--- config.mk ---
export PLATFORM = ihp-sg13g2
export DESIGN_NAME = sprite_line_scheduler_flat
export DESIGN_NICKNAME = d
export VERILOG_FILES = /design/src/rtl/sprite_line_scheduler_if.sv /design/src/rtl/sprite_line_scheduler.sv /design/src/flat_wrapper.sv
export SDC_FILE = /design/constraint.sdc
export NUM_CORES = 1
export LEC_CHECK = 0
export BUFFER_PORTS_ARGS = -buffer_cell sg13g2_buf_4
export CAP_MARGIN = 30
export CORE_AREA = 18 18 197 200
export DETAILED_ROUTE_END_ITERATION = 8
export DIE_AREA = 0 0 215 218
export PLACE_DENSITY = 0.69
export SYNTH_ARGS = -nofsm -noshare
export SYNTH_HDL_FRONTEND = slang
export SYNTH_SLANG_ARGS = --single-unit
--- constraint.sdc ---
create_clock -name clk -period 4.9 [get_ports clk]
set_input_delay 0.735 -clock clk [delete_from_list [all_inputs] [get_ports clk]]
set_output_delay 0.735 -clock clk [all_outputs]
set_load 0.02 [all_outputs]
--- src/rtl/sprite_line_scheduler_if.sv ---
// Sprite ROM request/response channel. The scheduler drives the request
// fields and holds them stable until the ROM returns a one-cycle valid pulse
// with the matching row byte.
interface sprite_line_scheduler_if;
    logic       rom_req;
    logic [3:0] rom_sprite_id;
    logic [1:0] rom_orient;
    logic [2:0] rom_line;
    logic       rom_valid;
    logic [7:0] rom_data;

    modport master (
        output rom_req,
        output rom_sprite_id,
        output rom_orient,
        output rom_line,
        input  rom_valid,
        input  rom_data
    );

    modport slave (
        input  rom_req,
        input  rom_sprite_id,
        input  rom_orient,
        input  rom_line,
        output rom_valid,
        output rom_data
    );
endinterface

--- src/rtl/sprite_line_scheduler.sv ---
// Per-scanline sprite fetch scheduler. At the first blanking pixel it scans
// the entity slots for sprites whose tile row covers the next visible line,
// fetches one ROM row per hit into a shadow table, and at pixel 0 of the
// following line copies the shadow table to the committed line_* outputs
// used by the pixel mux.
module sprite_line_scheduler #(
    parameter int NUM_ENT  = 9,
    parameter int MAX_SPR  = 4,
    parameter int H_FETCH  = 640,
    parameter int V_ACTIVE = 480,
    parameter int V_TOTAL  = 525,
    parameter int TILE_PX  = 40
) (
    input  logic                    clk,
    input  logic                    reset,
    input  logic [9:0]              counter_H,
    input  logic [9:0]              counter_V,
    input  logic [14*NUM_ENT-1:0]   entities,
    sprite_line_scheduler_if.master rom,
    output logic [MAX_SPR-1:0]      line_valid,
    output logic [4*MAX_SPR-1:0]    line_col,
    output logic [8*MAX_SPR-1:0]    line_data,
    output logic                    overflow,
    output logic                    late
);

    localparam int SLOT_W  = $clog2(NUM_ENT);
    localparam int ENT_W   = $clog2(MAX_SPR + 1);
    localparam int UPSCALE = TILE_PX / 8;

    localparam logic [9:0]        H_FETCH_V   = 10'(H_FETCH);
    localparam logic [9:0]        V_ACTIVE_V  = 10'(V_ACTIVE);
    localparam logic [9:0]        V_LAST_V    = 10'(V_TOTAL - 1);
    localparam logic [9:0]        TILE_PX_V   = 10'(TILE_PX);
    localparam logic [9:0]        UPSCALE_V   = 10'(UPSCALE);
    localparam logic [SLOT_W-1:0] LAST_SLOT_V = SLOT_W'(NUM_ENT - 1);
    localparam logic [ENT_W-1:0]  MAX_SPR_V   = ENT_W'(MAX_SPR);

    typedef enum logic [1:0] {
        ST_IDLE  = 2'd0,
        ST_SCAN  = 2'd1,
        ST_FETCH = 2'd2,
        ST_DONE  = 2'd3
    } state_t;

    state_t state_r, state_nxt_s;

    logic [SLOT_W-1:0]    slot_ptr_r,   slot_ptr_nxt_s;
    logic [ENT_W-1:0]     entry_ptr_r,  entry_ptr_nxt_s;
    logic [3:0]           row_r,        row_nxt_s;
    logic [2:0]           lidx_r,       lidx_nxt_s;
    logic [3:0]           fetch_col_r,  fetch_col_nxt_s;

    logic [MAX_SPR-1:0]   sh_valid_r,   sh_valid_nxt_s;
    logic [4*MAX_SPR-1:0] sh_col_r,     sh_col_nxt_s;
    logic [8*MAX_SPR-1:0] sh_data_r,    sh_data_nxt_s;
    logic                 sh_ovf_r,     sh_ovf_nxt_s;

    logic                 rom_req_r,    rom_req_nxt_s;
    logic [3:0]           rom_id_r,     rom_id_nxt_s;
    logic [1:0]           rom_orient_r, rom_orient_nxt_s;
    logic [2:0]           rom_line_r,   rom_line_nxt_s;

    logic [MAX_SPR-1:0]   line_valid_r, line_valid_nxt_s;
    logic [4*MAX_SPR-1:0] line_col_r,   line_col_nxt_s;
    logic [8*MAX_SPR-1:0] line_data_r,  line_data_nxt_s;
    logic                 overflow_r,   overflow_nxt_s;
    logic                 late_r,       late_nxt_s;

    logic [9:0]  next_v_s;
    logic [3:0]  row_s;
    logic [2:0]  lidx_s;
    logic        commit_s;
    logic        last_slot_s;
    logic [13:0] ent_s [NUM_ENT];
    logic [13:0] cur_ent_s;
    logic [3:0]  cur_id_s;
    logic [1:0]  cur_orient_s;
    logic [7:0]  cur_tile_s;
    logic        hit_s;

    genvar g;
    generate
        for (g = 0; g < NUM_ENT; g++) begin : g_ent
            assign ent_s[g] = entities[14*g +: 14];
        end
    endgenerate

    // Line about to be drawn, its tile row and the sprite row inside that tile.
    always_comb begin
        if (counter_V == V_LAST_V) begin
            next_v_s = 10'd0;
        end else begin
            next_v_s = counter_V + 10'd1;
        end
        row_s  = 4'(next_v_s / TILE_PX_V);
        lidx_s = 3'((next_v_s % TILE_PX_V) / UPSCALE_V);
    end

    // Decode of the slot currently under the scan pointer.
    always_comb begin
        cur_ent_s    = ent_s[slot_ptr_r];
        cur_id_s     = cur_ent_s[13:10];
        cur_orient_s = cur_ent_s[9:8];
        cur_tile_s   = cur_ent_s[7:0];
        // Tiles 192 and up sit below the visible area and never match.
        hit_s        = (cur_id_s != 4'hF) && (cur_tile_s < 8'd192) &&
                       (cur_tile_s[7:4] == row_r);
        commit_s     = (counter_H == 10'd0);
        last_slot_s  = (slot_ptr_r == LAST_SLOT_V);
    end

    // Next-state and datapath update; the commit point overrides every state.
    always_comb begin
        state_nxt_s      = state_r;
        slot_ptr_nxt_s   = slot_ptr_r;
        entry_ptr_nxt_s  = entry_ptr_r;
        row_nxt_s        = row_r;
        lidx_nxt_s       = lidx_r;
        fetch_col_nxt_s  = fetch_col_r;
        sh_valid_nxt_s   = sh_valid_r;
        sh_col_nxt_s     = sh_col_r;
        sh_data_nxt_s    = sh_data_r;
        sh_ovf_nxt_s     = sh_ovf_r;
        rom_req_nxt_s    = rom_req_r;
        rom_id_nxt_s     = rom_id_r;
        rom_orient_nxt_s = rom_orient_r;
        rom_line_nxt_s   = rom_line_r;
        line_valid_nxt_s = line_valid_r;
        line_col_nxt_s   = line_col_r;
        line_data_nxt_s  = line_data_r;
        overflow_nxt_s   = overflow_r;
        late_nxt_s       = late_r;

        if (commit_s) begin
            // Publish the shadow table; any outstanding ROM response is dropped.
            line_valid_nxt_s = sh_valid_r;
            line_col_nxt_s   = sh_col_r;
            line_data_nxt_s  = sh_data_r;
            overflow_nxt_s   = sh_ovf_r;
            late_nxt_s       = (state_r != ST_IDLE) && (state_r != ST_DONE);
            rom_req_nxt_s    = 1'b0;
            state_nxt_s      = ST_IDLE;
        end else begin
            case (state_r)
                ST_IDLE: begin
                    if (counter_H == H_FETCH_V) begin
                        // Cleared even for blank lines so they commit empty.
                        sh_valid_nxt_s  = {MAX_SPR{1'b0}};
                        sh_col_nxt_s    = {(4*MAX_SPR){1'b0}};
                        sh_data_nxt_s   = {(8*MAX_SPR){1'b0}};
                        sh_ovf_nxt_s    = 1'b0;
                        slot_ptr_nxt_s  = {SLOT_W{1'b0}};
                        entry_ptr_nxt_s = {ENT_W{1'b0}};
                        if (next_v_s < V_ACTIVE_V) begin
                            row_nxt_s   = row_s;
                            lidx_nxt_s  = lidx_s;
                            state_nxt_s = ST_SCAN;
                        end else begin
                            state_nxt_s = ST_IDLE;
                        end
                    end else begin
                        state_nxt_s = ST_IDLE;
                    end
                end
                ST_SCAN: begin
                    if (hit_s && (entry_ptr_r < MAX_SPR_V)) begin
                        rom_req_nxt_s    = 1'b1;
                        rom_id_nxt_s     = cur_id_s;
                        rom_orient_nxt_s = cur_orient_s;
                        rom_line_nxt_s   = lidx_r;
                        fetch_col_nxt_s  = cur_tile_s[3:0];
                        state_nxt_s      = ST_FETCH;
                    end else begin
                        if (hit_s) begin
                            sh_ovf_nxt_s = 1'b1;
                        end else begin
                            sh_ovf_nxt_s = sh_ovf_r;
                        end
                        if (last_slot_s) begin
                            state_nxt_s = ST_DONE;
                        end else begin
                            slot_ptr_nxt_s = slot_ptr_r + SLOT_W'(1);
                            state_nxt_s    = ST_SCAN;
                        end
                    end
                end
                ST_FETCH: begin
                    if (rom.rom_valid) begin
                        for (int i = 0; i < MAX_SPR; i++) begin
                            if (entry_ptr_r == ENT_W'(i)) begin
                                sh_valid_nxt_s[i]       = 1'b1;
                                sh_col_nxt_s[4*i +: 4]  = fetch_col_r;
                                sh_data_nxt_s[8*i +: 8] = rom.rom_data;
                            end else begin
                                sh_valid_nxt_s[i] = sh_valid_r[i];
                            end
                        end
                        entry_ptr_nxt_s = entry_ptr_r + ENT_W'(1);
                        rom_req_nxt_s   = 1'b0;
                        if (last_slot_s) begin
                            state_nxt_s = ST_DONE;
                        end else begin
                            slot_ptr_nxt_s = slot_ptr_r + SLOT_W'(1);
                            state_nxt_s    = ST_SCAN;
                        end
                    end else begin
                        state_nxt_s = ST_FETCH;
                    end
                end
                ST_DONE: begin
                    state_nxt_s = ST_DONE;
                end
                default: begin
                    rom_req_nxt_s = 1'b0;
                    state_nxt_s   = ST_IDLE;
                end
            endcase
        end
    end

    // FSM state register.
    always_ff @(posedge clk or negedge reset) begin
        if (!reset) begin
            state_r <= ST_IDLE;
        end else begin
            state_r <= state_nxt_s;
        end
    end

    // Scan pointers, shadow table, ROM request and committed line registers.
    always_ff @(posedge clk or negedge reset) begin
        if (!reset) begin
            slot_ptr_r   <= {SLOT_W{1'b0}};
            entry_ptr_r  <= {ENT_W{1'b0}};
            row_r        <= 4'd0;
            lidx_r       <= 3'd0;
            fetch_col_r  <= 4'd0;
            sh_valid_r   <= {MAX_SPR{1'b0}};
            sh_col_r     <= {(4*MAX_SPR){1'b0}};
            sh_data_r    <= {(8*MAX_SPR){1'b0}};
            sh_ovf_r     <= 1'b0;
            rom_req_r    <= 1'b0;
            rom_id_r     <= 4'd0;
            rom_orient_r <= 2'd0;
            rom_line_r   <= 3'd0;
            line_valid_r <= {MAX_SPR{1'b0}};
            line_col_r   <= {(4*MAX_SPR){1'b0}};
            line_data_r  <= {(8*MAX_SPR){1'b0}};
            overflow_r   <= 1'b0;
            late_r       <= 1'b0;
        end else begin
            slot_ptr_r   <= slot_ptr_nxt_s;
            entry_ptr_r  <= entry_ptr_nxt_s;
            row_r        <= row_nxt_s;
            lidx_r       <= lidx_nxt_s;
            fetch_col_r  <= fetch_col_nxt_s;
            sh_valid_r   <= sh_valid_nxt_s;
            sh_col_r     <= sh_col_nxt_s;
            sh_data_r    <= sh_data_nxt_s;
            sh_ovf_r     <= sh_ovf_nxt_s;
            rom_req_r    <= rom_req_nxt_s;
            rom_id_r     <= rom_id_nxt_s;
            rom_orient_r <= rom_orient_nxt_s;
            rom_line_r   <= rom_line_nxt_s;
            line_valid_r <= line_valid_nxt_s;
            line_col_r   <= line_col_nxt_s;
            line_data_r  <= line_data_nxt_s;
            overflow_r   <= overflow_nxt_s;
            late_r       <= late_nxt_s;
        end
    end

    assign rom.rom_req       = rom_req_r;
    assign rom.rom_sprite_id = rom_id_r;
    assign rom.rom_orient    = rom_orient_r;
    assign rom.rom_line      = rom_line_r;
    assign line_valid        = line_valid_r;
    assign line_col          = line_col_r;
    assign line_data         = line_data_r;
    assign overflow          = overflow_r;
    assign late              = late_r;

endmodule

--- src/flat_wrapper.sv ---
// flat-port wrapper written by rule: the top's interface ports become plain ports
module sprite_line_scheduler_flat 
#(
    parameter int NUM_ENT  = 9,
    parameter int MAX_SPR  = 4,
    parameter int H_FETCH  = 640,
    parameter int V_ACTIVE = 480,
    parameter int V_TOTAL  = 525,
    parameter int TILE_PX  = 40
)
  (clk, reset, counter_H, counter_V, entities, line_valid, line_col, line_data, overflow, late, rom_rom_req, rom_rom_sprite_id, rom_rom_orient, rom_rom_line, rom_rom_valid, rom_rom_data);
  sprite_line_scheduler_if rom_i ();
  input  logic clk;
  input  logic reset;
  input  logic [9:0] counter_H;
  input  logic [9:0] counter_V;
  input  logic [14*NUM_ENT-1:0] entities;
  output logic [MAX_SPR-1:0] line_valid;
  output logic [4*MAX_SPR-1:0] line_col;
  output logic [8*MAX_SPR-1:0] line_data;
  output logic overflow;
  output logic late;
  output wire logic [$bits(rom_i.rom_req)-1:0] rom_rom_req;
  output wire logic [$bits(rom_i.rom_sprite_id)-1:0] rom_rom_sprite_id;
  output wire logic [$bits(rom_i.rom_orient)-1:0] rom_rom_orient;
  output wire logic [$bits(rom_i.rom_line)-1:0] rom_rom_line;
  input wire logic [$bits(rom_i.rom_valid)-1:0] rom_rom_valid;
  input wire logic [$bits(rom_i.rom_data)-1:0] rom_rom_data;
  assign rom_rom_req = rom_i.rom_req;
  assign rom_rom_sprite_id = rom_i.rom_sprite_id;
  assign rom_rom_orient = rom_i.rom_orient;
  assign rom_rom_line = rom_i.rom_line;
  assign rom_i.rom_valid = rom_rom_valid;
  assign rom_i.rom_data = rom_rom_data;
  sprite_line_scheduler #(.NUM_ENT(NUM_ENT), .MAX_SPR(MAX_SPR), .H_FETCH(H_FETCH), .V_ACTIVE(V_ACTIVE), .V_TOTAL(V_TOTAL), .TILE_PX(TILE_PX)) u_core (.clk(clk), .reset(reset), .counter_H(counter_H), .counter_V(counter_V), .entities(entities), .rom(rom_i), .line_valid(line_valid), .line_col(line_col), .line_data(line_data), .overflow(overflow), .late(late));
endmodule
==> results of run 1 <==
## worst min path at each step
stage	slack (ps)	cells after the start	endpoint
2_1_floorplan	260	2	u_core.fetch_col_r[0]
3_3_place_gp	280	2	u_core.fetch_col_r[3]
3_5_place_dp	280	2	u_core.fetch_col_r[1]
4_1_cts	290	2	u_core.fetch_col_r[1]
5_1_grt	290	2	u_core.fetch_col_r[1]
6_report	280	2	u_core.fetch_col_r[3]
## metrics by stage
stage	instances	cell area (µm²)
final	1009	18850
after global placement	951	17290
after global routing	1009	18850
after detailed placement	951	17290
after floorplan	722	14150
after CTS	1009	18850
## cell families after synthesis
| group | Yosys count | share of synthesized area [%] |
|---|---|---|
| compound gates | 123 | 8.921 |
| xor+xnor | 13 | 1.334 |
| buf+inv | 84 | 4.912 |
| flops | 137 | 47.44 |
| mux | 159 | 24.49 |
| simple gates | 206 | 12.90 |
## where the power goes
| group | switching [mW] | internal (mW) | total, mW |
|---|---|---|---|
| Sequential | 0.00900 | 1.53 | 1.54 |
| Clock | 0.405 | 0.972 | 1.38 |
| Combinational | 0.176 | 0.239 | 0.416 |
## synthesized netlist by cell type, drive strengths merged (5+ instances only)
library cell and n:
a21o 10, a21oi 33, a221oi 10, a22oi 22
and2 25, and3 5, buf 69, dfrbpq 137
inv 15, mux2 130, mux4 29, nand2 61
nand2b 6, nand3 16, nand3b 5, nand4 9
nor2 39, nor2b 6, nor3 16, nor4 11
o21ai 48, xnor2 11
## sequential cells by signal (all words and copies together), names as in the netlist
signal / count
u_core.sh_data_r: 32
u_core.rom.rom_req: 1
u_core.slot_ptr_r: 4
u_core.fetch_col_r: 4
u_core.sh_col_r: 16
u_core.sh_ovf_r: 1
u_core.state_r: 2
u_core.line_valid: 4
u_core.rom.rom_sprite_id: 4
u_core.entry_ptr_r: 3
u_core.line_col: 16
u_core.overflow: 1
u_core.late: 1
u_core.rom.rom_orient: 2
u_core.lidx_r: 3
u_core.row_r: 4
u_core.sh_valid_r: 4
u_core.rom.rom_line: 3
u_core.line_data: 32
## metal layers
layer	wire (µm)	vias up	GRT usage, %	share of wire, %
Metal2	14440	2861	19.19	46
Metal1	-	3316	-	-
Metal3	16590	82	16.72	53
Metal5	0	-	0	0
Metal4	496	0	0.2213	1.6
## critical path: stages
cell and delay [ps]:
buf_4 80, nand4_1 290, nor3_2 260, mux2_1 170, and3_1 200, buf_1 160, buf_1 150, xnor2_1 90
a22oi_1 110, a21oi_1 90, a221oi_1 300, nor3_1 120, nor4_2 150, a21oi_1 80
## layout make-up
type | count | area [µm²] | area share, %
timing repair buffer | 298 | 3759 | 19.95
clock buffer | 49 | 1504 | 7.980
multi-input combinational | 501 | 6741 | 35.76
inverter | 15 | 83.46 | 0.4428
sequential | 137 | 6711 | 35.61
clock inverter | 9 | 48.99 | 0.2599
==> results.md, run 1 <==
* # hold bufs at CTS at 0
* Setup WS pre-CTS at 1812 ps
* Fin crit period at 2754 ps
* Tap cells at 0
* Synth Area per Inst at 19.59 µm²
* Skew-Pair Late Insertion Delay at 370 ps
* Fmax at 363.1 MHz
* Routability cong. at 0.6399
* Most frequent cells in the layout: buf_4, dfrbpq_1, mux2_1
* Maxcap violations at 0
* Hold Crit Class: reg -> reg
* Status: finished, violations left
* CTS tree: done
* Final setup viols at 0
* R2r endpoint: u_core.rom.rom_orient[1]
* Vias in the first global route at 6944
* Setup TNS at 0 ps
* Area Growth Syn to Fin at 33.23%
* Antenna-violating nets left at 0
* Power Density at 176.9 nW/µm²
* Initial Utilization at 44.60%
* Core area at 31720 µm²
* Fraction of layout cells with a size suffix above 1 at 27.55%
* Setup Crit Path Kind: in -> reg
* Fin crit share at 56.20%
* Crit path DAT at 3000 ps
* Slew Viols, Final at 0
* Synth Register Bits at 137
* LEAKAGE at 970.4 nW
* Layout fillers at 1584
* Inserted Clock Buffers at 49
* Number of port buffers at 220
* Syn_nets at 879
* Worst setup path end: u_core.lidx_r[0]
* First-pass GRT wire length at 48.42 mm
* Sink Count at 137
* Reg2Reg Depth at 12
* Top Ports at 221
* Sequential share of the synthesized area at 47.44%
* CP Capture Type: register
* Leading area contributor after synthesis: dfrbpq_1
* FF-to-FF setup slack at 2260 ps
* RSZ-0062 raised after global routing: no
* Startpoint Class: input pin
* Synth Instances at 722
* Wirelength per Cell at 31.25 µm
* Commonest non-fill, non-tap cell in the layout: buf_4
* Via count at 6259
* Post-CTS setup buffers at 0
* Initial DRC Count at 368
* Mapped cell area at 14150 µm²
* Util after Layout at 59.41%
* Initial antenna violation count at 0
* Max-fanout violation count at 1
* Row cnt at 47
* Worst Setup SP: counter_V[1]
* PnR worst setup slack at 2146 ps
* Synth cell types at 34
* Violated checks: fanout limit
* Root buf cell: buf_8
* Drt via density at 6.203
* Power, Total at 3.334 mW
* Worst Skew at 6.843 ps
* Actual slew at the worst max-slew pin at 718.6 ps
* CTS resizes at 0
* H-tree Lvls at 5
* HPWL after detailed placement at 25.27 mm
* Critical Path RT at 5140 ps
* Post-Route WL at 31.53 mm
* 1st-pass router iterations at 4
* YS warnings at 1
* Final hold slack at 283.4 ps
* VDD IR max at 3.610 mV
* Hold Vio Cnt, Final at 0
* Largest net degree at the start of global routing at 17
* All-Layer GR Usage at 8.998%
* Worst Path Max Fanout at 7
* CTS max path bufs at 3
* Worst hold start: u_core.fetch_col_r[3]
* R2R Path Start: u_core.slot_ptr_r[0]
* Slew HR at 71.34%
* DIE AREA at 46870 µm²
* Post-synth top area share at 47.44%
* DIE WIDTH at 215 µm
* Die height at 218 µm
* Most common flop cell mapped by yosys: dfrbpq_1
* Diodes inserted at 0
* Clock Pin Slew Worst Setup and Hold Paths at 20 ps
* Post-route DRC at 0
* Main area contributors after synthesis: dfrbpq_1, mux2_1, mux4_1
* Global route total overflow at 0
* Final nets at 1159
(Power assumes the default switching activity.)
==> run 2: changes to the inputs <==
ABC_AREA = 1   (was unset)
CORE_AREA = 18 18 187 190   (was 18 18 197 200)
DIE_AREA = 0 0 205 208   (was 0 0 215 218)
PLACE_DENSITY = 0.71   (was 0.69)
clock period = 2.75 ns   (was 4.9 ns; I/O delays follow)
==> results.md, run 2 <==
* Status: finished, violations left
* Violated checks: fanout limit, setup timing
* Vias in the first global route at 7078 (+1.9%)
* Final setup viols at 1 (+1)
* Hold Vio Cnt, Final at 0 (unchanged)
* Tap cells at 0 (unchanged)
* DIE AREA at 42640 µm² (-9.0%)
* YS warnings at 1 (unchanged)
* Most frequent cell after synthesis: dfrbpq_1
* Slew Viols, Final at 0 (unchanged)
* Reg2Reg Depth at 22 (+10)
* Power Density at 409.7 nW/µm² (+130%)
* Fraction of layout cells with a size suffix above 1 at 25.41% (-2.1 points)
* CP Capture Type: register
* Main area contributors after synthesis: dfrbpq_1, nand2_1, a21oi_1
* Top delay family on crit path: simple AND/OR/NAND/NOR gates
* Setup Crit Path Kind: in -> reg
* All-Layer GR Usage at 9.961% (+0.96 points)
* Initial DRC Count at 375 (+1.9%)
* FF-to-FF setup slack at 250 ps (-2010 ps)
* Crit-path most repeated cell: nand3_1
* Layout fillers at 1480 (-6.6%)
* Most common library cells after synthesis: dfrbpq_1, nand2_1, inv_1
* H-tree Lvls at 5 (unchanged)
* HPWL after detailed placement at 25.54 mm (+1.1%)
* Post-route DRC at 0 (unchanged)
* Hold Crit Class: in -> async
* Final std cells w/o fill at 1220 (+21%)
* Max-fanout violation count at 1 (unchanged)
* R2R Path Start: u_core.slot_ptr_r[1]
* Global route total overflow at 0 (unchanged)
* LEAKAGE at 801.2 nW (-17%)
* CTS max path bufs at 3 (unchanged)
* Clock Pin Slew Worst Setup and Hold Paths at 30 ps (about the same)
* First-pass GRT wire length at 48.51 mm (+0.18%)
* Sequential share of the synthesized area at 52.89% (+5.4 points)
* Metal2 Track Usage GR at 25.81% (+6.6 points)
* Initial Utilization at 44.28% (-0.32 points)
* Root buf cell: buf_8
* Mapped cell area at 12690 µm² (-10%)
* Maxcap violations at 0 (unchanged)
* Worst path slowest cell: nand3_1
* Synth Instances at 851 (+18%)
* Number of port buffers at 220 (unchanged)
* Fin crit share at 102.6%
* Final nets at 1370 (+18%)
* Synth cell types at 29 (-15%)
* Worst Path Max Fanout at 4 (-3)
* Row cnt at 45 (-4.3%)
* Fin crit period at 2822 ps
* Commonest non-fill, non-tap cell in the layout: buf_4
* GRT Max-Usage Layer: Metal2
* Post-DP Area at 16500 µm² (-4.6%)
* CTS tree: done
* 1st-pass router iterations at 5 (+1)
* Die height at 208 µm (-4.6%)
* Core area at 28660 µm² (-9.7%)
* Antenna-violating nets left at 0 (unchanged)
* Diodes inserted at 0 (unchanged)
* R2r endpoint: u_core.slot_ptr_r[3]
* Critical Path RT at 3000 ps (-2140 ps)
* Synth Register Bits at 137 (unchanged)
* Area Growth Syn to Fin at 43.67%
* Util after Layout at 63.62% (+4.2 points)
* Crit path largest cell delay at 160 ps (-140 ps)
* Fmax at 354.4 MHz
* GR Util Metal3 at 15.10% (-1.6 points)
* Actual slew at the worst max-slew pin at 298.6 ps (-420.0 ps)
* Via count at 6935 (+11%)
* Synth Area per Inst at 14.91 µm² (-24%)
* RSZ-0062 raised after global routing: yes
* Placed insts at 1151 (+21%)
* Worst Skew at 12.89 ps (+6.044 ps)
* Most frequent cells in the layout: buf_4, dfrbpq_1, nand2_1
* VDD IR max at 6.257 mV (+73%)
* Drt via density at 5.684 (-8.4%)
* Skew-Pair Late Insertion Delay at 370 ps (about the same)
* Slew HR at 88.09% (+17 points)
* Buf+Inv Stages, Crit Path at 5 (+2)
* Syn_nets at 1008 (+15%)
* PnR worst setup slack at -71.54 ps (-2218 ps)
* Fin area at 18230 µm² (-3.3%)
* Wirelength per Cell at 25.91 µm (-17%)
* Post-synth top area share at 52.89% (+5.4 points)
* Largest net degree at the start of global routing at 17 (unchanged)
* Initial antenna violation count at 0 (unchanged)
* Crit path DAT at 3070 ps (+70 ps)
* Startpoint Class: input pin
* Post-Route WL at 31.61 mm (+0.24%)
* Sink Count at 137 (unchanged)
* GR Layer Usage Metal4 at 0.2770% (+0.056 points)
* Leading area contributor after synthesis: dfrbpq_1
* # hold bufs at CTS at 0 (unchanged)
* Most common flop cell mapped by yosys: dfrbpq_1
* DIE WIDTH at 205 µm (-4.7%)
* Inserted Clock Buffers at 49 (unchanged)
* Routability cong. at 0.6649 (+3.9%)
* Top Ports at 221 (unchanged)
run 2: cell types whose count changed in the layout (fill, tap and decap cells not counted), sizes merged, moves of 8 or more:
cell   delta
nand3    +29
mux2    -122
mux4     -29
buf      +58
a21oi    +65
inv      +87
nor2     +53
nor2b     +9
a22oi     +8
nor3      -8
nand2    +89
and2     -25
o21ai    +19
nor4      -8
run 2: cell type report:
cell class              instances  area (µm²)  share of cell area, %
clock inverters                 9       48.99                 0.2687
flip-flops and latches        137        6711                  36.81
multi-input cells             567        5126                  28.12
inverters                     102       558.8                  3.065
repair buffers                356        4282                  23.49
clock buffers                  49        1504                  8.250
run 2: power by group:
| group | internal, mW | total [mW] | switching [mW] |
|---|---|---|---|
| combinational | 0.671 | 1.57 | 0.898 |
| sequential | 3.36 | 3.46 | 0.102 |
| clock | 1.73 | 2.44 | 0.709 |
run 2: layer usage:
metal	vias to the layer above	wire [µm]
Metal3	132	13550
Metal1	3679	-
Metal2	3124	17190
Metal4	0	870
Metal5	-	0
run 2: what timing repair did:
item	4_1_cts	5_1_grt
gates resized for setup	0	16
setup buffers	0	11
endpoints found under the setup margin	0	6
run 2: cells by family after synthesis:
family                    synth area share (%)
AOI/OAI and AO/OA                        16.41
xor gates and xnor gates                0.9152
buffers and inverters                    6.964
DFF                                      52.89
muxes                                    1.144
and+or+nand+nor                          21.68
run 2: metrics by stage:
stage	hold slack [ps]	setup WS (ps)	setup TNS, ps	total power [mW]
global placement	279.0	-186.7	-333.0	4.978
global route	239.1	-314.6	-552.8	7.830
floorplan	267.6	-76.68	-80.46	4.390
CTS	253.7	7.288	0	7.480
finish	255.2	-71.54	-71.54	7.468
detailed placement	284.3	-377.1	-832.1	5.016
run 2: worst max path at each step:
| stage | from | endpoint | slack, ps | depth (start not counted) |
|---|---|---|---|---|
| floorplan | counter_V[1] | u_core.lidx_r[0] | -80 | 26 |
| global placement | counter_V[1] | u_core.lidx_r[0] | -190 | 32 |
| detailed placement | counter_V[1] | u_core.lidx_r[0] | -380 | 32 |
| CTS | counter_V[1] | u_core.lidx_r[0] | 7 | 32 |
| global route | counter_V[3] | u_core.lidx_r[0] | -310 | 31 |
| finish | counter_V[3] | u_core.lidx_r[0] | -70 | 29 |
==> run 3: changes to the inputs <==
SETUP_SLACK_MARGIN = 0.3   (was unset)
==> results.md, run 3 (synthesis results as in run 2) <==
* Skew-Pair Late Insertion Delay at 370 ps (about the same)
* Net Sw Power at 1.725 mW (+0.97%)
* Core area at 28660 µm² (unchanged)
* Hold Crit Class: in -> async
* DIE WIDTH at 205 µm (unchanged)
* Register Area at 6715 µm² (about the same)
* Clock Pin Slew Worst Setup and Hold Paths at 30 ps (about the same)
* Fmax at 353.1 MHz (-0.37%)
* Vias in the first global route at 7225 (+2.1%)
* Buf+Inv Stages, Crit Path at 4 (-1)
* CTS max path bufs at 3 (unchanged)
* Initial Utilization at 44.28% (unchanged)
* GR Layer Usage Metal4 at 0.2983% (+0.021 points)
* Actual slew at the worst max-slew pin at 284.1 ps (-14.52 ps)
* Final nets at 1415 (+3.3%)
* Number of port buffers at 220 (unchanged)
* Pint at 5.802 mW (+0.74%)
* Wirelength per Cell at 25.52 µm (-1.5%)
* Metal2 Track Usage GR at 26.63% (+0.82 points)
* Fin crit period at 2832 ps (+10.37 ps)
* CTS tree: done
* Critical Path RT at 3000 ps (about the same)
* Inserted Clock Buffers at 49 (unchanged)
* Drt via density at 5.656 (-0.50%)
* VDD IR max at 6.256 mV (about the same)
* Hold Vio Cnt, Final at 0 (unchanged)
* Post-route DRC at 0 (unchanged)
* Worst path slowest cell: nand2b_2
* Commonest non-fill, non-tap cell in the layout: buf_4
* Sw Ratio at 22.92% (+0.039 points)
* Initial DRC Count at 407 (+8.5%)
* Util after Layout at 64.93% (+1.3 points)
* Status: finished, violations left
* GR Util Metal3 at 15.15% (+0.048 points)
* Root buf cell: buf_8
* Global route total overflow at 0 (unchanged)
* Placed insts at 1151 (unchanged)
* First-pass GRT wire length at 49.49 mm (+2.0%)
* Sequential power share at 46.0% (-0.3 points)
* Die height at 208 µm (unchanged)
* LEAKAGE at 783.4 nW (-2.2%)
* Top delay family on crit path: simple AND/OR/NAND/NOR gates
* Antenna-violating nets left at 0 (unchanged)
* Clock power frac at 32.4% (-0.3 points)
* Slew Viols, Final at 0 (unchanged)
* Final std cells w/o fill at 1265 (+3.7%)
* # hold bufs at CTS at 0 (unchanged)
* Crit-path most repeated cell: nand3_1
* Area Growth Syn to Fin at 46.64%
* Most frequent cells in the layout: buf_4, buf_1, dfrbpq_1
* Row cnt at 45 (unchanged)
* Comb pwr share at 21.6% (+0.6 points)
* Post-Route WL at 32.28 mm (+2.1%)
* Initial antenna violation count at 0 (unchanged)
* RSZ-0062 raised after global routing: yes
* CP Capture Type: register
* Diodes inserted at 0 (unchanged)
* Routability cong. at 0.6649 (unchanged)
* Power Density at 404.5 nW/µm² (-1.3%)
* Crit path DAT at 3080 ps (about the same)
* Setup WS pre-CTS at -377.1 ps (unchanged)
* FF-to-FF setup slack at 550 ps (+300 ps)
* Fraction of layout cells with a size suffix above 1 at 25.61% (+0.20 points)
* Slew HR at 88.67% (+0.58 points)
* PnR worst setup slack at -81.91 ps (-10.37 ps)
* H-tree Lvls at 5 (unchanged)
* Layout fillers at 1454 (-1.8%)
* Worst Path Max Fanout at 4 (unchanged)
* Sink Count at 137 (unchanged)
* Fin crit share at 103.0% (+0.38 points)
* GRT Max-Usage Layer: Metal2
* Startpoint Class: input pin
* Top Ports at 221 (unchanged)
* Area of the multi-input gates at 5138 µm² (+0.25%)
* Via count at 7155 (+3.2%)
* Max-fanout violation count at 1 (unchanged)
* Violated checks: fanout limit, setup timing
* Crit path largest cell delay at 150 ps (about the same)
* All-Layer GR Usage at 10.16% (+0.20 points)
* DIE AREA at 42640 µm² (unchanged)
* Setup Crit Path Kind: in -> reg
* Worst Skew at 14.49 ps (+1.598 ps)
* 1st-pass router iterations at 5 (unchanged)
* Largest net degree at the start of global routing at 17 (unchanged)
* Power, Total at 7.528 mW (+0.79%)
* Tap cells at 0 (unchanged)
* HPWL after detailed placement at 25.54 mm (unchanged)
* Final setup viols at 2 (+1)
* Maxcap violations at 0 (unchanged)
run 3: area by class of cell:
type,instances,area share (%)
Sequential cell,137,36.09
Multi-Input combinational cell,567,27.61
Clock inverter,9,0.2633
Clock buffer,49,8.083
Inverter,102,3.003
Timing Repair Buffer,401,24.95
run 3: worst paths after layout:
| path | from | endpoint | cells past startpoint |
|---|---|---|---|
| max in group asynchronous | reset | u_core.sh_col_r[15] | 4 |
| setup reg to reg | u_core.slot_ptr_r[1] | u_core.slot_ptr_r[3] | 22 |
| setup / recovery | counter_V[3] | u_core.lidx_r[0] | 32 |
| hold reg to reg | u_core.lidx_r[1] | u_core.lidx_r[1] | 2 |
| min in group clk | u_core.lidx_r[1] | u_core.lidx_r[1] | 2 |
| hold / removal | reset | u_core.sh_data_r[16] | 1 |
run 3: repair_timing:
| action | CTS | global route |
|---|---|---|
| gates resized for setup | 10 | 23 |
| pin swaps | 18 | 15 |
| setup buffers | 45 | 11 |
| endpoints found under the setup margin | 6 | 20 |
run 3: metrics by stage:
step | hold WS (ps) | instance area [µm²] | setup TNS, ps
after floorplan | 267.6 | 12690 | -80.46
after global placement | 279.0 | 16500 | -333.0
after global routing | 239.1 | 18610 | -679.1
final | 257.6 | 18610 | -128.2
after CTS | 253.7 | 18460 | 0
after detailed placement | 284.3 | 16500 | -832.1
run 3: per-layer routing:
metal | up-vias | part of all wire (%) | routed length (µm)
Metal1 | 3765 | - | -
Metal2 | 3201 | 54 | 17450
Metal3 | 189 | 43 | 13750
Metal4 | 0 | 3.3 | 1080
Metal5 | - | 0 | 0
run 3: worst reg2reg max path: stages, from the launching register on:
cell      delay [ps]
dfrbpq_2         220
inv_1             50
nor2_2           140
buf_2            160
buf_2            130
a22oi_1           70
a21oi_1           90
a22oi_1          100
nand3b_1         140
nand4_1           90
nand2b_1          80
nor2_1            30
inv_1             50
nor2_1            30
inv_1             80
nand2_1           60
inv_1             60
nand2_2           90
nor2_1           120
nand2_1           90
inv_1             60
nor2_1            40
nor3_1            80
run 3: power by group through the flow:
stage	combinational [mW]	clock (mW)	sequential, mW
after floorplan	0.892	0	3.50
final	1.62	2.44	3.47
after global placement	1.51	0	3.47
after global routing	1.83	2.57	3.49
after CTS	1.58	2.46	3.46
after detailed placement	1.54	0	3.48
